`src/rtl/tfpga_uart_pkg.sv`:
```
// Shared types and constants for the TinyFPGA-BX UART receive path.
package tfpga_uart_pkg;

  // Payload width of one 8N1 character.
  localparam int unsigned DATA_BITS = 8;

  // Receiver frame states.
  typedef enum logic [2:0] {
    StIdle,
    StStart,
    StData,
    StStop,
    StWaitHigh
  } uart_rx_state_e;

  // System clocks per bit period, truncated.
  function automatic int unsigned calc_clks_per_bit(input int unsigned clk_hz,
                                                    input int unsigned baud);
    return clk_hz / baud;
  endfunction

endpackage

```
`src/rtl/tfpga_sync_2ff.sv`:
```
// Generic 1-bit two-flop synchronizer with a configurable reset value.
module tfpga_sync_2ff #(
  parameter logic RESET_VAL = 1'b1
) (
  input  logic clk_i,
  input  logic rst_i,
  input  logic d_i,
  output logic q_o
);

  logic meta_q;
  logic sync_q;

  // Two back-to-back flops; the first may go metastable, the second filters it.
  always_ff @(posedge clk_i or posedge rst_i) begin
    if (rst_i) begin
      meta_q <= RESET_VAL;
      sync_q <= RESET_VAL;
    end else begin
      meta_q <= d_i;
      sync_q <= meta_q;
    end
  end

  assign q_o = sync_q;

endmodule

```
`src/rtl/tfpga_uart_rx.sv`:
```
// 8N1 UART receiver: oversampled rx pin, one-entry valid/ready output buffer,
// framing-error and overrun pulses.
module tfpga_uart_rx
  import tfpga_uart_pkg::*;
#(
  parameter int unsigned CLK_HZ = 128000000,
  parameter int unsigned BAUD   = 115200
) (
  input  logic                 sys_clk,
  input  logic                 sys_rst,
  input  logic                 rx,
  output logic [DATA_BITS-1:0] rx_data,
  output logic                 rx_valid,
  input  logic                 rx_ready,
  output logic                 rx_frame_err,
  output logic                 rx_overrun
);

  localparam int unsigned CLKS_PER_BIT = calc_clks_per_bit(CLK_HZ, BAUD);
  localparam int unsigned CntW         = $clog2(CLKS_PER_BIT);
  localparam int unsigned IdxW         = 3;

  localparam logic [CntW-1:0] CntFull = CntW'(CLKS_PER_BIT - 1);
  localparam logic [CntW-1:0] CntHalf = CntW'(CLKS_PER_BIT / 2 - 1);
  localparam logic [IdxW-1:0] IdxLast = IdxW'(DATA_BITS - 1);

  // Below four clocks per bit the mid-bit sampling has no margin at all.
  if (CLKS_PER_BIT < 4) begin : g_bad_cfg
    $error("tfpga_uart_rx: CLK_HZ/BAUD must be at least 4");
  end

  logic rxs;

  tfpga_sync_2ff #(
    .RESET_VAL(1'b1)
  ) u_sync_rx (
    .clk_i(sys_clk),
    .rst_i(sys_rst),
    .d_i  (rx),
    .q_o  (rxs)
  );

  uart_rx_state_e       state_q, state_d;
  logic [CntW-1:0]      cnt_q, cnt_d;
  logic [IdxW-1:0]      idx_q, idx_d;
  logic [DATA_BITS-1:0] shift_q, shift_d;
  logic [DATA_BITS-1:0] data_q, data_d;
  logic                 valid_q, valid_d;
  logic                 ferr_q, ferr_d;
  logic                 ovr_q, ovr_d;
  logic                 deliver;

  // Frame state, bit timing and assembled byte.
  always_ff @(posedge sys_clk or posedge sys_rst) begin
    if (sys_rst) begin
      state_q <= StIdle;
      cnt_q   <= '0;
      idx_q   <= '0;
      shift_q <= '0;
    end else begin
      state_q <= state_d;
      cnt_q   <= cnt_d;
      idx_q   <= idx_d;
      shift_q <= shift_d;
    end
  end

  // Frame sequencing: find the start edge, sample each bit at mid-period.
  always_comb begin
    state_d = state_q;
    cnt_d   = cnt_q;
    idx_d   = idx_q;
    shift_d = shift_q;
    deliver = 1'b0;
    ferr_d  = 1'b0;

    unique case (state_q)
      StIdle: begin
        if (!rxs) begin
          state_d = StStart;
          cnt_d   = '0;
        end
      end

      StStart: begin
        if (cnt_q == CntHalf) begin
          cnt_d = '0;
          idx_d = '0;
          // A start bit that is high again by mid-bit was only a glitch.
          state_d = rxs ? StIdle : StData;
        end else begin
          cnt_d = cnt_q + CntW'(1);
        end
      end

      StData: begin
        if (cnt_q == CntFull) begin
          cnt_d          = '0;
          shift_d[idx_q] = rxs;
          if (idx_q == IdxLast) begin
            state_d = StStop;
          end else begin
            idx_d = idx_q + IdxW'(1);
          end
        end else begin
          cnt_d = cnt_q + CntW'(1);
        end
      end

      StStop: begin
        if (cnt_q == CntFull) begin
          cnt_d = '0;
          if (rxs) begin
            deliver = 1'b1;
            state_d = StIdle;
          end else begin
            ferr_d  = 1'b1;
            state_d = StWaitHigh;
          end
        end else begin
          cnt_d = cnt_q + CntW'(1);
        end
      end

      StWaitHigh: begin
        // A held-low break yields a single frame error, not one per bit time.
        if (rxs) begin
          state_d = StIdle;
        end
      end

      default: begin
        state_d = StIdle;
        cnt_d   = '0;
        idx_d   = '0;
      end
    endcase
  end

  // One-entry output buffer: load, drain on handshake, or flag an overrun.
  always_comb begin
    data_d  = data_q;
    valid_d = valid_q;
    ovr_d   = 1'b0;

    if (deliver) begin
      // A byte accepted this very cycle frees the slot for the new one.
      if (!valid_q || rx_ready) begin
        data_d  = shift_q_next();
        valid_d = 1'b1;
      end else begin
        ovr_d = 1'b1;
      end
    end else if (valid_q && rx_ready) begin
      valid_d = 1'b0;
    end
  end

  // The last data bit lands in shift_q well before the stop sample.
  function automatic logic [DATA_BITS-1:0] shift_q_next();
    return shift_q;
  endfunction

  // Output buffer and status pulse registers.
  always_ff @(posedge sys_clk or posedge sys_rst) begin
    if (sys_rst) begin
      data_q  <= '0;
      valid_q <= 1'b0;
      ferr_q  <= 1'b0;
      ovr_q   <= 1'b0;
    end else begin
      data_q  <= data_d;
      valid_q <= valid_d;
      ferr_q  <= ferr_d;
      ovr_q   <= ovr_d;
    end
  end

  assign rx_data      = data_q;
  assign rx_valid     = valid_q;
  assign rx_frame_err = ferr_q;
  assign rx_overrun   = ovr_q;

endmodule
```
`config.mk`:
```
export PLATFORM = asap7
export DESIGN_NAME = tfpga_uart_rx
export DESIGN_NICKNAME = d
export VERILOG_FILES = /design/src/rtl/tfpga_uart_pkg.sv /design/src/rtl/tfpga_sync_2ff.sv /design/src/rtl/tfpga_uart_rx.sv
export SDC_FILE = /design/constraint.sdc
export NUM_CORES = 1
export LEC_CHECK = 0
export ABC_AREA = 1
export BUFFER_PORTS_ARGS = -buffer_cell BUFx2_ASAP7_75t_R
export CAP_MARGIN = 20
export CORE_ASPECT_RATIO = 1.25
export CORE_UTILIZATION = 54
export CORNER = BC
export DETAILED_ROUTE_END_ITERATION = 8
export GPL_TIMING_DRIVEN = 0
export PLACE_DENSITY = 0.82
export SYNTH_ARGS = -nofsm -noshare
export SYNTH_HDL_FRONTEND = slang
export SYNTH_SLANG_ARGS = --single-unit
```
`constraint.sdc`:
```
# times in ps, capacitances in fF
create_clock -name sys_clk -period 290 [get_ports sys_clk]
set_input_delay 29 -clock sys_clk [delete_from_list [all_inputs] [get_ports sys_clk]]
set_output_delay 29 -clock sys_clk [all_outputs]
set_load 3 [all_outputs]
```
==> parameters.txt, run 1 <==
Parameter                              Value

Status
  Run status ... complete, no violations

Global routing
  Total global-route track usage ... 7.06%
  Largest net degree at the start of global routing ... 23
  Number of global-route vias before repair ... roughly 2.2k
  Total gr overflow ... 0
  First-pass GRT wire length ... around 960 um

Layout
  Register area ... between 10 and 15 um^2
  Final cell utilization of the core ... between 60% and 70%
  Synthesis-to-layout area growth ... 15.6%
  Total Nets Final ... 339
  Area occupied by multi-input gates ... around 20 um^2
  Total of fill cells in the finished design ... 364
  Layout cell share with drive strength beyond 1 ... 19.7%
  # diodes ... 0
  Layout Cell Area excl Fill ... approximately 43 um^2
  Final Instance Count excl. Fillers ... 403

Die
  Placeable Area ... 67.9 um^2
  Number of placed I/O pins ... 15
  Die Span Y ... ~11 um
  Initial core utilization ... 55.2%
  Die area ... 107 um^2
  Width of the chip ... 9.45 um
  Core Rows ... 34

Synth
  Async set-or-reset flop fraction in the synthesized netlist ... 100%
  Number of instances in the synthesized netlist ... about 270
  Netlist cell types ... 29
  Netlist area before placement ... approximately 37 um^2
  Warnings from Yosys ... 1
  Synthesized area per cell ... between 0.1 and 0.15 um^2
  Flops & latches, synth ... 38
  Library cell with the largest summed area after synthesis ... DFFASRHQNx1_ASAP7_75t_R
  Sequential-to-total area share from yosys stat ... 38.4%
  Ranking of synthesized cells by area ... DFFASRHQNx1_ASAP7_75t_R 38%, NAND2x1_ASAP7_75t_R 10%, OAI21x1_ASAP7_75t_R 8.4%
  Most frequently used flop master after synthesis ... DFFASRHQNx1_ASAP7_75t_R
  Yosys top cell area share ... 38.4%

Placement
  Cell area after placement ... 42.4 um^2
  Number of buffer cells added on primary ports ... 14
  Gp weighted congestion ... ~0.55
  HPWL reported at the end of detailed placement ... 465 um
  Placed Cells ... ~400

Clock network
  Clock insertion delay at the later pin of the skew report ... 39 ps
  Clock root buffer master ... BUFx2_ASAP7_75t_R
  Gates resized, CTS repair ... 0
  CTS max path bufs ... 2
  Post-cts hold buffer count ... 2
  Setup fix buffers added after clock tree synthesis ... 0
  TritonCTS clock tree ... done
  Sinks on the clock net ... 38
  Clock Pin Slew Worst Setup and Hold Paths ... roughly 25 ps
  H-tree depth reported by CTS ... 2
  Clock buffers created by TritonCTS ... 5

Worst setup path
  Worst setup path category ... flip-flop to flip-flop
  Critical path capture point type ... flip-flop
  Arrival time at the worst endpoint ... 239 ps
  Startpoint class of the critical path ... flip-flop
  Max Fanout on Critical Path ... 10
  Critical path data required time ... between 300 and 400 ps

Detailed routing
  Number of iterations in the first detailed-routing pass ... 3
  Iteration-0 DRC Markers ... 29
  Final routed DRC violation total ... 0
  Count of vias placed by the detailed router ... 2272
  Final ANT Viol Nets ... 0
  Drt via density ... roughly 5.6
  Detailed Route WL ... 574 um
  Average wire per cell in the routed design ... 1.42 um

Timing
  Final setup violation count ... 0
  Final Slew Violations ... 0
  Setup TNS ... 0 ps
  Worst slack on hold paths ... 10.0 ps
  Fin crit share ... between 70% and 80%
  Final Critical Period ... approximately 210 ps
  Final worst clock skew ... between 3 and 4 ps
  Worst Tran Pin Value ... 123 ps
  Final-report hold violation count ... 0
  Achievable frequency ... 4700 MHz
  Setup repair after global routing missed its margin ... no
  Relative slew slack ... around 62%

Flow run
  Number of violations of the max-capacitance limit ... 0

Pwr
  Peak supply drop ... 1.67 mV
  Reported leakage power ... 22.9 nW
  PD cells ... 6060 mW/mm^2

Worst hold path
  Path class of the lowest-slack min-delay path ... primary input to flip-flop
-- state kept, by name (all words and copies together), names as in the netlist --
register / cells
state_q: 3
rx_data: 8
u_sync_rx.q_o: 1
rx_overrun: 1
cnt_q: 11
rx_valid: 1
rx_frame_err: 1
u_sync_rx.meta_q: 1
idx_q: 3
shift_q: 8
-- final timing paths --
check                      slack (ps)                    endpoint  cells past startpoint                        from
max in group asynchronous         217       cnt_q[10]$_DFFE_PP0P_                      3                     sys_rst
setup reg to reg                   77      rx_data[0]$_DFFE_PP0P_                      8        cnt_q[0]$_DFFE_PP0P_
hold / removal                     10  u_sync_rx.meta_q$_DFF_PP1_                      3                          rx
setup / recovery                   77      rx_data[0]$_DFFE_PP0P_                      8        cnt_q[0]$_DFFE_PP0P_
hold reg to reg                    31     u_sync_rx.q_o$_DFF_PP1_                      1  u_sync_rx.meta_q$_DFF_PP1_
min in group asynchronous          12      rx_data[3]$_DFFE_PP0P_                      2                     sys_rst
-- metal layers --
metal | global-route usage, % | up-vias | routed length, um
M4 | 1.55 | 13 | 24
M5 | 2.10 | 0 | 14
M2 | 12.3 | 1276 | 187
M7 | 0 | - | 0
M6 | 0 | 0 | 0
M1 | - | 928 | -
M3 | 17.8 | 55 | 347
-- Yosys cell counts (2+ instances only) --
library cell / count
BUFx6f_ASAP7_75t_R: 2
NAND3x1_ASAP7_75t_R: 19
OAI21x1_ASAP7_75t_R: 27
OAI22x1_ASAP7_75t_R: 2
OR4x1_ASAP7_75t_R: 2
NOR2x2_ASAP7_75t_R: 4
NOR2x1_ASAP7_75t_R: 26
NOR3x1_ASAP7_75t_R: 6
AND3x1_ASAP7_75t_R: 6
XOR2x2_ASAP7_75t_R: 6
AOI211x1_ASAP7_75t_R: 2
NAND2x1_ASAP7_75t_R: 43
AOI21x1_ASAP7_75t_R: 5
NAND2x2_ASAP7_75t_R: 6
AND2x2_ASAP7_75t_R: 12
DFFASRHQNx1_ASAP7_75t_R: 38
AO21x1_ASAP7_75t_R: 4
INVx1_ASAP7_75t_R: 50
OA21x2_ASAP7_75t_R: 3
INVx2_ASAP7_75t_R: 2
-- layout by cell type (no fill, tap or decap), drive strengths merged, types with 3 or more instances in the layout --
cell | synthesis | final
INV | 53 | 53
NAND2 | 49 | 49
DFFASRHQN | 38 | 38
TIEHI | 1 | 38
NOR2 | 30 | 30
BUF | 6 | 30
OAI21 | 27 | 27
NAND3 | 20 | 20
AND2 | 12 | 12
AND3 | 6 | 6
XOR2 | 6 | 6
NOR3 | 6 | 6
AOI21 | 5 | 5
AO21 | 4 | 4
OA21 | 3 | 3
-- logic make-up after synthesis --
kind of cell	Yosys count	synth area share (%)
other	1	0.117
AOI/OAI and AO/OA	43	13.4
and+or+nand+nor	127	36.8
buffers and inverters	59	8.64
DFF	38	38.4
xor gates and xnor gates	6	2.57
-- per-stage QoR --
stage	total power, W	setup slack [ps]
global route	0.000270	70.0
finish	0.000262	77.3
detailed placement	0.000131	81.8
floorplan	0.000128	98.3
global placement	0.000129	83.6
CTS	0.000264	78.1
-- power by group --
part | switching, W | leakage [nW] | internal (W)
sequential | 0.000000603 | 3.91 | 0.000114
combinational | 0.0000108 | 18.3 | 0.00000285
clock | 0.0000647 | 0.674 | 0.0000698
total | 0.0000761 | 22.9 | 0.000186
-- area by class of cell --
class                           instances  share of cell area [%]
Multi-Input combinational cell        176                    45.7
Sequential cell                        38                    33.2
Inverter                               53                    5.55
Tap cell                               68                    4.58
Tie cell                               38                    3.84
Timing Repair Buffer                   17                    3.30
Clock buffer                            7                    1.92
Buffer                                  6                    1.92
-- worst max-delay path, cell delays in order, from the launching register on --
cell                     delay, ps
DFFASRHQNx1_ASAP7_75t_R         62
NAND2x1_ASAP7_75t_R             22
NOR2x2_ASAP7_75t_R              16
NAND3x2_ASAP7_75t_R             22
NOR2x2_ASAP7_75t_R              13
NAND2x2_ASAP7_75t_R             22
BUFx12f_ASAP7_75t_R             21
NAND2x2_ASAP7_75t_R              7
OAI21x1_ASAP7_75t_R              5
(Power assumes the default switching activity.)
==> run 2, diff against run 1 <==
- clock period: 290 -> 220 ps (I/O delays scaled with it)
==> parameters.txt, run 2 (synthesis results as in run 1) <==
Parameter                              Value

Timing
  Setup repair after global routing missed its margin ... no (unchanged)
  Final setup violation count ... 0 (unchanged)
  Final Slew Violations ... 0 (unchanged)
  Setup TNS ... 0 ps (unchanged)
  Achievable frequency ... 4710 MHz (was 4700 MHz)
  Relative slew slack ... 61.9% (was 61.7%)
  Fin crit share ... 96.5% (was 73.3%)
  Final Critical Period ... 212 ps (was 213 ps)
  Final-report hold violation count ... 0 (unchanged)
  Worst Tran Pin Value ... 122 ps (was 123 ps)
  Final worst clock skew ... 3.43 ps (was 3.25 ps)

Die
  Core Rows ... 34 (unchanged)
  Initial core utilization ... 55.2% (unchanged)
  Width of the chip ... 9.45 um (unchanged)
  Placeable Area ... 67.9 um^2 (unchanged)
  Die Span Y ... 11.3 um (unchanged)
  Number of placed I/O pins ... 15 (unchanged)
  Die area ... 107 um^2 (unchanged)

Detailed routing
  Final routed DRC violation total ... 0 (unchanged)
  Iteration-0 DRC Markers ... 33 (was 29)
  Number of iterations in the first detailed-routing pass ... 2 (was 3)
  Count of vias placed by the detailed router ... 2284 (was 2272)
  Final ANT Viol Nets ... 0 (unchanged)
  Average wire per cell in the routed design ... 1.41 um (was 1.42 um)
  Drt via density ... 5.64 (about the same)
  Detailed Route WL ... 573 um (was 574 um)

Clock network
  Sinks on the clock net ... 38 (unchanged)
  CTS max path bufs ... 2 (unchanged)
  Clock insertion delay at the later pin of the skew report ... 39 ps (about the same)
  Clock Pin Slew Worst Setup and Hold Paths ... 26 ps (was 25 ps)
  Clock root buffer master ... BUFx2_ASAP7_75t_R (unchanged)
  Gates resized, CTS repair ... 0 (unchanged)
  Clock buffers created by TritonCTS ... 5 (unchanged)
  H-tree depth reported by CTS ... 2 (unchanged)
  TritonCTS clock tree ... done (unchanged)

Placement
  Gp weighted congestion ... 0.554 (unchanged)
  Placed Cells ... 394 (unchanged)
  HPWL reported at the end of detailed placement ... 465 um (unchanged)
  Number of buffer cells added on primary ports ... 14 (unchanged)

Worst setup path
  Max Fanout on Critical Path ... 10 (unchanged)
  Cells traversed along the worst timing path ... NAND2x1 > NOR2x2 > NAND3x2 > NOR2x2 > NAND2x2 > BUFx12f > NAND2x2 > OAI21x1 (unchanged)
  Critical path data required time ... 246 ps (was 316 ps)
  Slowest cell on the critical path ... DFFASRHQNx1_ASAP7_75t_R (unchanged)
  Delay of the slowest cell on the worst path ... 58 ps (was 62 ps)
  Worst setup path category ... flip-flop to flip-flop (unchanged)
  Critical path capture point type ... flip-flop (unchanged)
  Arrival time at the worst endpoint ... 238 ps (was 239 ps)
  Startpoint class of the critical path ... flip-flop (unchanged)

Pwr
  Reported leakage power ... 23.2 nW (was 22.9 nW)
  Peak supply drop ... 2.20 mV (was 1.67 mV)
  Overall power of the completed layout ... 0.000346 W (was 0.000262 W)
  PD cells ... 7940 mW/mm^2 (was 6060 mW/mm^2)

Layout
  Largest register FFs ... 11 (unchanged)
  Total of fill cells in the finished design ... 362 (was 364)
  Final Instance Count excl. Fillers ... 405 (was 403)
  Total Nets Final ... 341 (was 339)
  # diodes ... 0 (unchanged)
  Layout cell share with drive strength beyond 1 ... 20.2% (was 19.7%)
  Most frequent cells in the layout ... 50 x INVx1_ASAP7_75t_R, 43 x NAND2x1_ASAP7_75t_R, 38 x DFFASRHQNx1_ASAP7_75t_R, 38 x TIEHIx1_ASAP7_75t_R, 27 x OAI21x1_ASAP7_75t_R (unchanged)
  Final cell utilization of the core ... 64.1% (was 63.8%)
  Register with the most flip-flops ... cnt_q (unchanged)
  Most common cell after layout, fill and taps aside ... INVx1_ASAP7_75t_R (unchanged)
  Synthesis-to-layout area growth ... 16.1% (was 15.6%)

Status
  Run status ... complete, no violations (unchanged)

Flow run
  Number of violations of the max-capacitance limit ... 0 (unchanged)

Worst hold path
  Path class of the lowest-slack min-delay path ... primary input to flip-flop (unchanged)

Global routing
  Number of global-route vias before repair ... 2243 (unchanged)
  Largest net degree at the start of global routing ... 23 (unchanged)
  Total global-route track usage ... 7.06% (unchanged)
  Total gr overflow ... 0 (unchanged)
  First-pass GRT wire length ... 958 um (unchanged)
## run 2: changes by cell type in the layout (fill, tap and decap cells not counted)
cell | before | now
BUFx3_ASAP7_75t_R | 1 | 3
## run 2: routing by layer
metal | global-route usage, % | wire [um]
M2 | 12.3 | 185
M3 | 17.8 | 342
M4 | 1.55 | 29
M5 | 2.10 | 15
M6 | 0 | 0
M7 | 0 | 0
## run 2: final timing paths
| kind | from | to | slack (ps) | cells past startpoint |
|---|---|---|---|---|
| max | cnt_q[7]$_DFFE_PP0P_ | rx_data[0]$_DFFE_PP0P_ | 8 | 8 |
| min | rx | u_sync_rx.meta_q$_DFF_PP1_ | 3 | 3 |
| max reg2reg | cnt_q[7]$_DFFE_PP0P_ | rx_data[0]$_DFFE_PP0P_ | 8 | 8 |
| min reg2reg | u_sync_rx.meta_q$_DFF_PP1_ | u_sync_rx.q_o$_DFF_PP1_ | 31 | 1 |
| max in group asynchronous | sys_rst | rx_overrun$_DFF_PP0_ | 154 | 3 |
| min in group asynchronous | sys_rst | rx_data[3]$_DFFE_PP0P_ | 5 | 2 |
## run 2: layout make-up
cell class                      count  area [um^2]  share of cell area (%)
Inverter                           53         2.41                    5.53
Buffer                              6        0.831                    1.91
Multi-Input combinational cell    176         19.8                    45.5
Sequential cell                    38         14.4                    33.1
Tie cell                           38         1.66                    3.82
Tap cell                           68         1.98                    4.56
Timing Repair Buffer               19         1.60                    3.69
Clock buffer                        7        0.831                    1.91
## run 2: worst max-delay path, delay by kind of cell, from the launching register on
kind / cells / cell delay, ps
flip-flops: 1 / 58
AO/OA/AOI/OAI: 1 / 5
AND/OR/NAND/NOR: 6 / 105
buffers and inverters: 1 / 21
## run 2: repair_timing
item | 4_1_cts | 5_1_grt
hold buffers | 2 | 0
setup buffers | 0 | 2
endpoints found under the hold margin | 1 | 0
setup endpoints to repair | 0 | 1
## run 2: power by group
part	internal [W]	total [W]	leakage [nW]	switching (W)
Combinational	0.00000376	0.0000180	18.7	0.0000142
Sequential	0.000150	0.000151	3.91	0.000000786
Clock	0.0000921	0.000177	0.674	0.0000851
## run 2: stage by stage
step / area [um^2] / hold slack, ps / setup WS (ps)
floorplan: 39.1 / 12.0 / 28.3
global placement: 42.1 / 23.0 / 13.6
detailed placement: 42.4 / 23.1 / 11.8
CTS: 43.3 / 2.49 / 8.09
global route: 43.5 / 1.49 / 0.262
finish: 43.5 / 3.11 / 7.63
==> run 3, diff against run 2 <==
- CELL_PAD_IN_SITES_DETAIL_PLACEMENT: default -> 2
- CELL_PAD_IN_SITES_GLOBAL_PLACEMENT: default -> 2
- CORE_UTILIZATION: 54 -> 42
- PLACE_DENSITY: 0.82 -> 0.9
==> parameters.txt, run 3 (synthesis results as in run 1) <==
Parameter                              Value

Worst setup path
  Worst setup path category ... flip-flop to flip-flop (unchanged)
  Critical path data required time ... 247 ps (was 246 ps)
  Family with the most delay on the worst path ... simple AND/OR/NAND/NOR gates (unchanged)
  Arrival time at the worst endpoint ... 233 ps (was 238 ps)
  Cells traversed along the worst timing path ... NAND2x1 > NOR2x2 > NAND3x2 > NOR2x2 > NAND2x2 > BUFx12f > NAND2x2 > OAI21x1 (unchanged)
  Count of buffering cells on the critical path with inverters included ... 1 (unchanged)
  Source of the worst register-to-register timing path ... cnt_q[0]$_DFFE_PP0P_ (was cnt_q[7]$_DFFE_PP0P_)
  Slowest cell on the critical path ... DFFASRHQNx1_ASAP7_75t_R (unchanged)
  Startpoint class of the critical path ... flip-flop (unchanged)
  Critical path capture point type ... flip-flop (unchanged)
  Delay of the slowest cell on the worst path ... 60 ps (was 58 ps)
  Max Fanout on Critical Path ... 10 (unchanged)
  CP Launch Point ... cnt_q[0]$_DFFE_PP0P_ (was cnt_q[7]$_DFFE_PP0P_)

Die
  Die area ... 131 um^2 (was 107 um^2)
  Number of placed I/O pins ... 15 (unchanged)
  Die Span Y ... 12.6 um (was 11.3 um)
  Placeable Area ... 85.9 um^2 (was 67.9 um^2)
  Width of the chip ... 10.4 um (was 9.45 um)
  Core Rows ... 38 (was 34)
  Initial core utilization ... 43.6% (was 55.2%)

Pwr
  Peak supply drop ... 1.94 mV (was 2.20 mV)
  Reported leakage power ... 23.0 nW (was 23.2 nW)
  Flop pwr share ... 50.0% (was 43.5%)
  Part of the total power dissipated in combinational logic ... 6.1% (was 5.2%)
  PD cells ... 6910 mW/mm^2 (was 7940 mW/mm^2)
  Internal power ... 0.000199 W (was 0.000246 W)
  Switching power ... 0.000102 W (was 0.000100 W)
  Clock power share ... 43.8% (was 51.3%)
  Switching power share of the total ... 34.0% (was 28.9%)

Global routing
  Total gr overflow ... 0 (unchanged)
  Number of global-route vias before repair ... 2453 (was 2243)
  First-pass GRT wire length ... 1.17 mm (was 958 um)
  Total global-route track usage ... 6.98% (was 7.06%)
  Largest net degree at the start of global routing ... 23 (unchanged)

Worst hold path
  Hold_sp ... rx_ready (was rx)
  Path class of the lowest-slack min-delay path ... primary input to flip-flop (unchanged)

Detailed routing
  Drt via density ... 5.48 (was 5.64)
  Number of iterations in the first detailed-routing pass ... 3 (was 2)
  Average wire per cell in the routed design ... 1.64 um (was 1.41 um)
  DR top layer ... M5 (unchanged)
  Detailed Route WL ... 681 um (was 573 um)
  Iteration-0 DRC Markers ... 48 (was 33)
  Final routed DRC violation total ... 0 (unchanged)
  Routed length on M2 ... 233 um (was 185 um)
  Routed length on M3 ... 417 um (was 342 um)
  Routed wire length on M4 ... 16 um (was 29 um)
  Count of vias placed by the detailed router ... 2273 (was 2284)
  Final ANT Viol Nets ... 0 (unchanged)

Placement
  HPWL reported at the end of detailed placement ... 566 um (was 465 um)
  Cell area after placement ... 42.6 um^2 (was 42.4 um^2)
  Gp weighted congestion ... 0.508 (was 0.554)
  Number of buffer cells added on primary ports ... 14 (unchanged)

Layout
  Largest register FFs ... 11 (unchanged)
  Layout Cell Area excl Fill ... 43.6 um^2 (was 43.5 um^2)
  Most common cell after layout, fill and taps aside ... INVx1_ASAP7_75t_R (unchanged)
  Register with the most flip-flops ... cnt_q (unchanged)
  Total of fill cells in the finished design ... 580 (was 362)
  Most frequent cells in the layout ... 50 x INVx1_ASAP7_75t_R, 43 x NAND2x1_ASAP7_75t_R, 38 x DFFASRHQNx1_ASAP7_75t_R, 38 x TIEHIx1_ASAP7_75t_R, 27 x OAI21x1_ASAP7_75t_R (unchanged)
  Total Nets Final ... 342 (was 341)
  # diodes ... 0 (unchanged)
  Area occupied by multi-input gates ... 19.8 um^2 (unchanged)
  Register area ... 14.4 um^2 (unchanged)
  Synthesis-to-layout area growth ... 16.3% (was 16.1%)
  Final cell utilization of the core ... 50.7% (was 64.1%)
  Layout cell share with drive strength beyond 1 ... 20.6% (was 20.2%)

Timing
  Relative slew slack ... 60.7% (was 61.9%)
  Achievable frequency ... 4840 MHz (was 4710 MHz)
  Fin crit share ... 93.9% (was 96.5%)
  Final setup violation count ... 0 (unchanged)
  Final Critical Period ... 207 ps (was 212 ps)
  Final-report hold violation count ... 0 (unchanged)
  Final worst clock skew ... 3.26 ps (was 3.43 ps)
  Setup TNS ... 0 ps (unchanged)
  Worst Tran Pin Value ... 126 ps (was 122 ps)
  Final Slew Violations ... 0 (unchanged)
  Setup repair after global routing missed its margin ... no (unchanged)

Clock network
  H-tree depth reported by CTS ... 2 (unchanged)
  Clock root buffer master ... BUFx2_ASAP7_75t_R (unchanged)
  TritonCTS clock tree ... done (unchanged)
  Clock insertion delay at the later pin of the skew report ... 40 ps (was 39 ps)
  Clock Pin Slew Worst Setup and Hold Paths ... 26 ps (about the same)
  Clock buffers created by TritonCTS ... 5 (unchanged)
  Sinks on the clock net ... 38 (unchanged)
  CTS max path bufs ... 2 (unchanged)

Status
  Run status ... complete, no violations (unchanged)

Flow run
  Number of violations of the max-capacitance limit ... 0 (unchanged)
run 3: cell types whose count changed in the layout (fill, tap and decap cells not counted):
cell and change:
BUFx2_ASAP7_75t_R +3, INVx3_ASAP7_75t_R +1, BUFx12_ASAP7_75t_R -2
run 3: final cells by class:
type / instances / share of cell area, %
flip-flops and latches: 38 / 33.1
tie cells: 38 / 3.82
repair buffers: 20 / 3.85
inverters: 53 / 5.52
plain buffers: 6 / 1.91
well taps: 76 / 5.09
clock buffers: 7 / 1.17
clock inverters: 1 / 0.167
multi-input cells: 176 / 45.4
run 3: worst reg2reg max path, stage delays in order (launching register included):
cell and delay, ps:
DFFASRHQNx1_ASAP7_75t_R 60, NAND2x1_ASAP7_75t_R 24, NOR2x2_ASAP7_75t_R 16, NAND3x2_ASAP7_75t_R 22, NOR2x2_ASAP7_75t_R 15, NAND2x2_ASAP7_75t_R 22, BUFx12f_ASAP7_75t_R 22, NAND2x2_ASAP7_75t_R 8
OAI21x1_ASAP7_75t_R 6
run 3: path summary, 6_finish.rpt:
kind | slack (ps) | to | cells after the start
hold reg to reg | 32 | u_sync_rx.q_o$_DFF_PP1_ | 1
hold / removal | 4 | rx_valid$_DFFE_PP0P_ | 3
max in group asynchronous | 152 | shift_q[7]$_DFFE_PP0P_ | 3
setup reg to reg | 13 | rx_data[0]$_DFFE_PP0P_ | 8
min in group asynchronous | 7 | cnt_q[0]$_DFFE_PP0P_ | 2
setup / recovery | 13 | rx_data[0]$_DFFE_PP0P_ | 8
run 3: what timing repair did:
item                                   4_1_cts  5_1_grt
hold buffers                                 2        1
setup buffers                                0        2
setup endpoints to repair                    0        1
endpoints found under the hold margin        1        1
resized for setup                            0        0
run 3: routing by layer:
layer	global-route usage [%]	vias up
M1	-	935
M2	12.9	1284
M3	16.9	40
M4	1.59	14
M5	2.01	0
M6	0	0
M7	0	-
run 3: per-stage QoR:
step           power (W)  cells  worst slack [ps]  hold slack [ps]
2_1_floorplan   0.000168    311              28.3             12.0
3_3_place_gp    0.000171    401              16.4             23.1
3_5_place_dp    0.000173    402              13.3             23.2
4_1_cts         0.000303    412              9.13            0.636
5_1_grt         0.000314    415              4.02           0.0310
6_report        0.000301    415              13.3             3.70
run 3: power groups by stage:
stage	clock [W]	combinational, W	sequential (W)
floorplan	0	0.0000126	0.000156
global placement	0	0.0000149	0.000156
detailed placement	0	0.0000172	0.000156
CTS	0.000135	0.0000179	0.000151
global route	0.000143	0.0000200	0.000151
finish	0.000132	0.0000184	0.000151
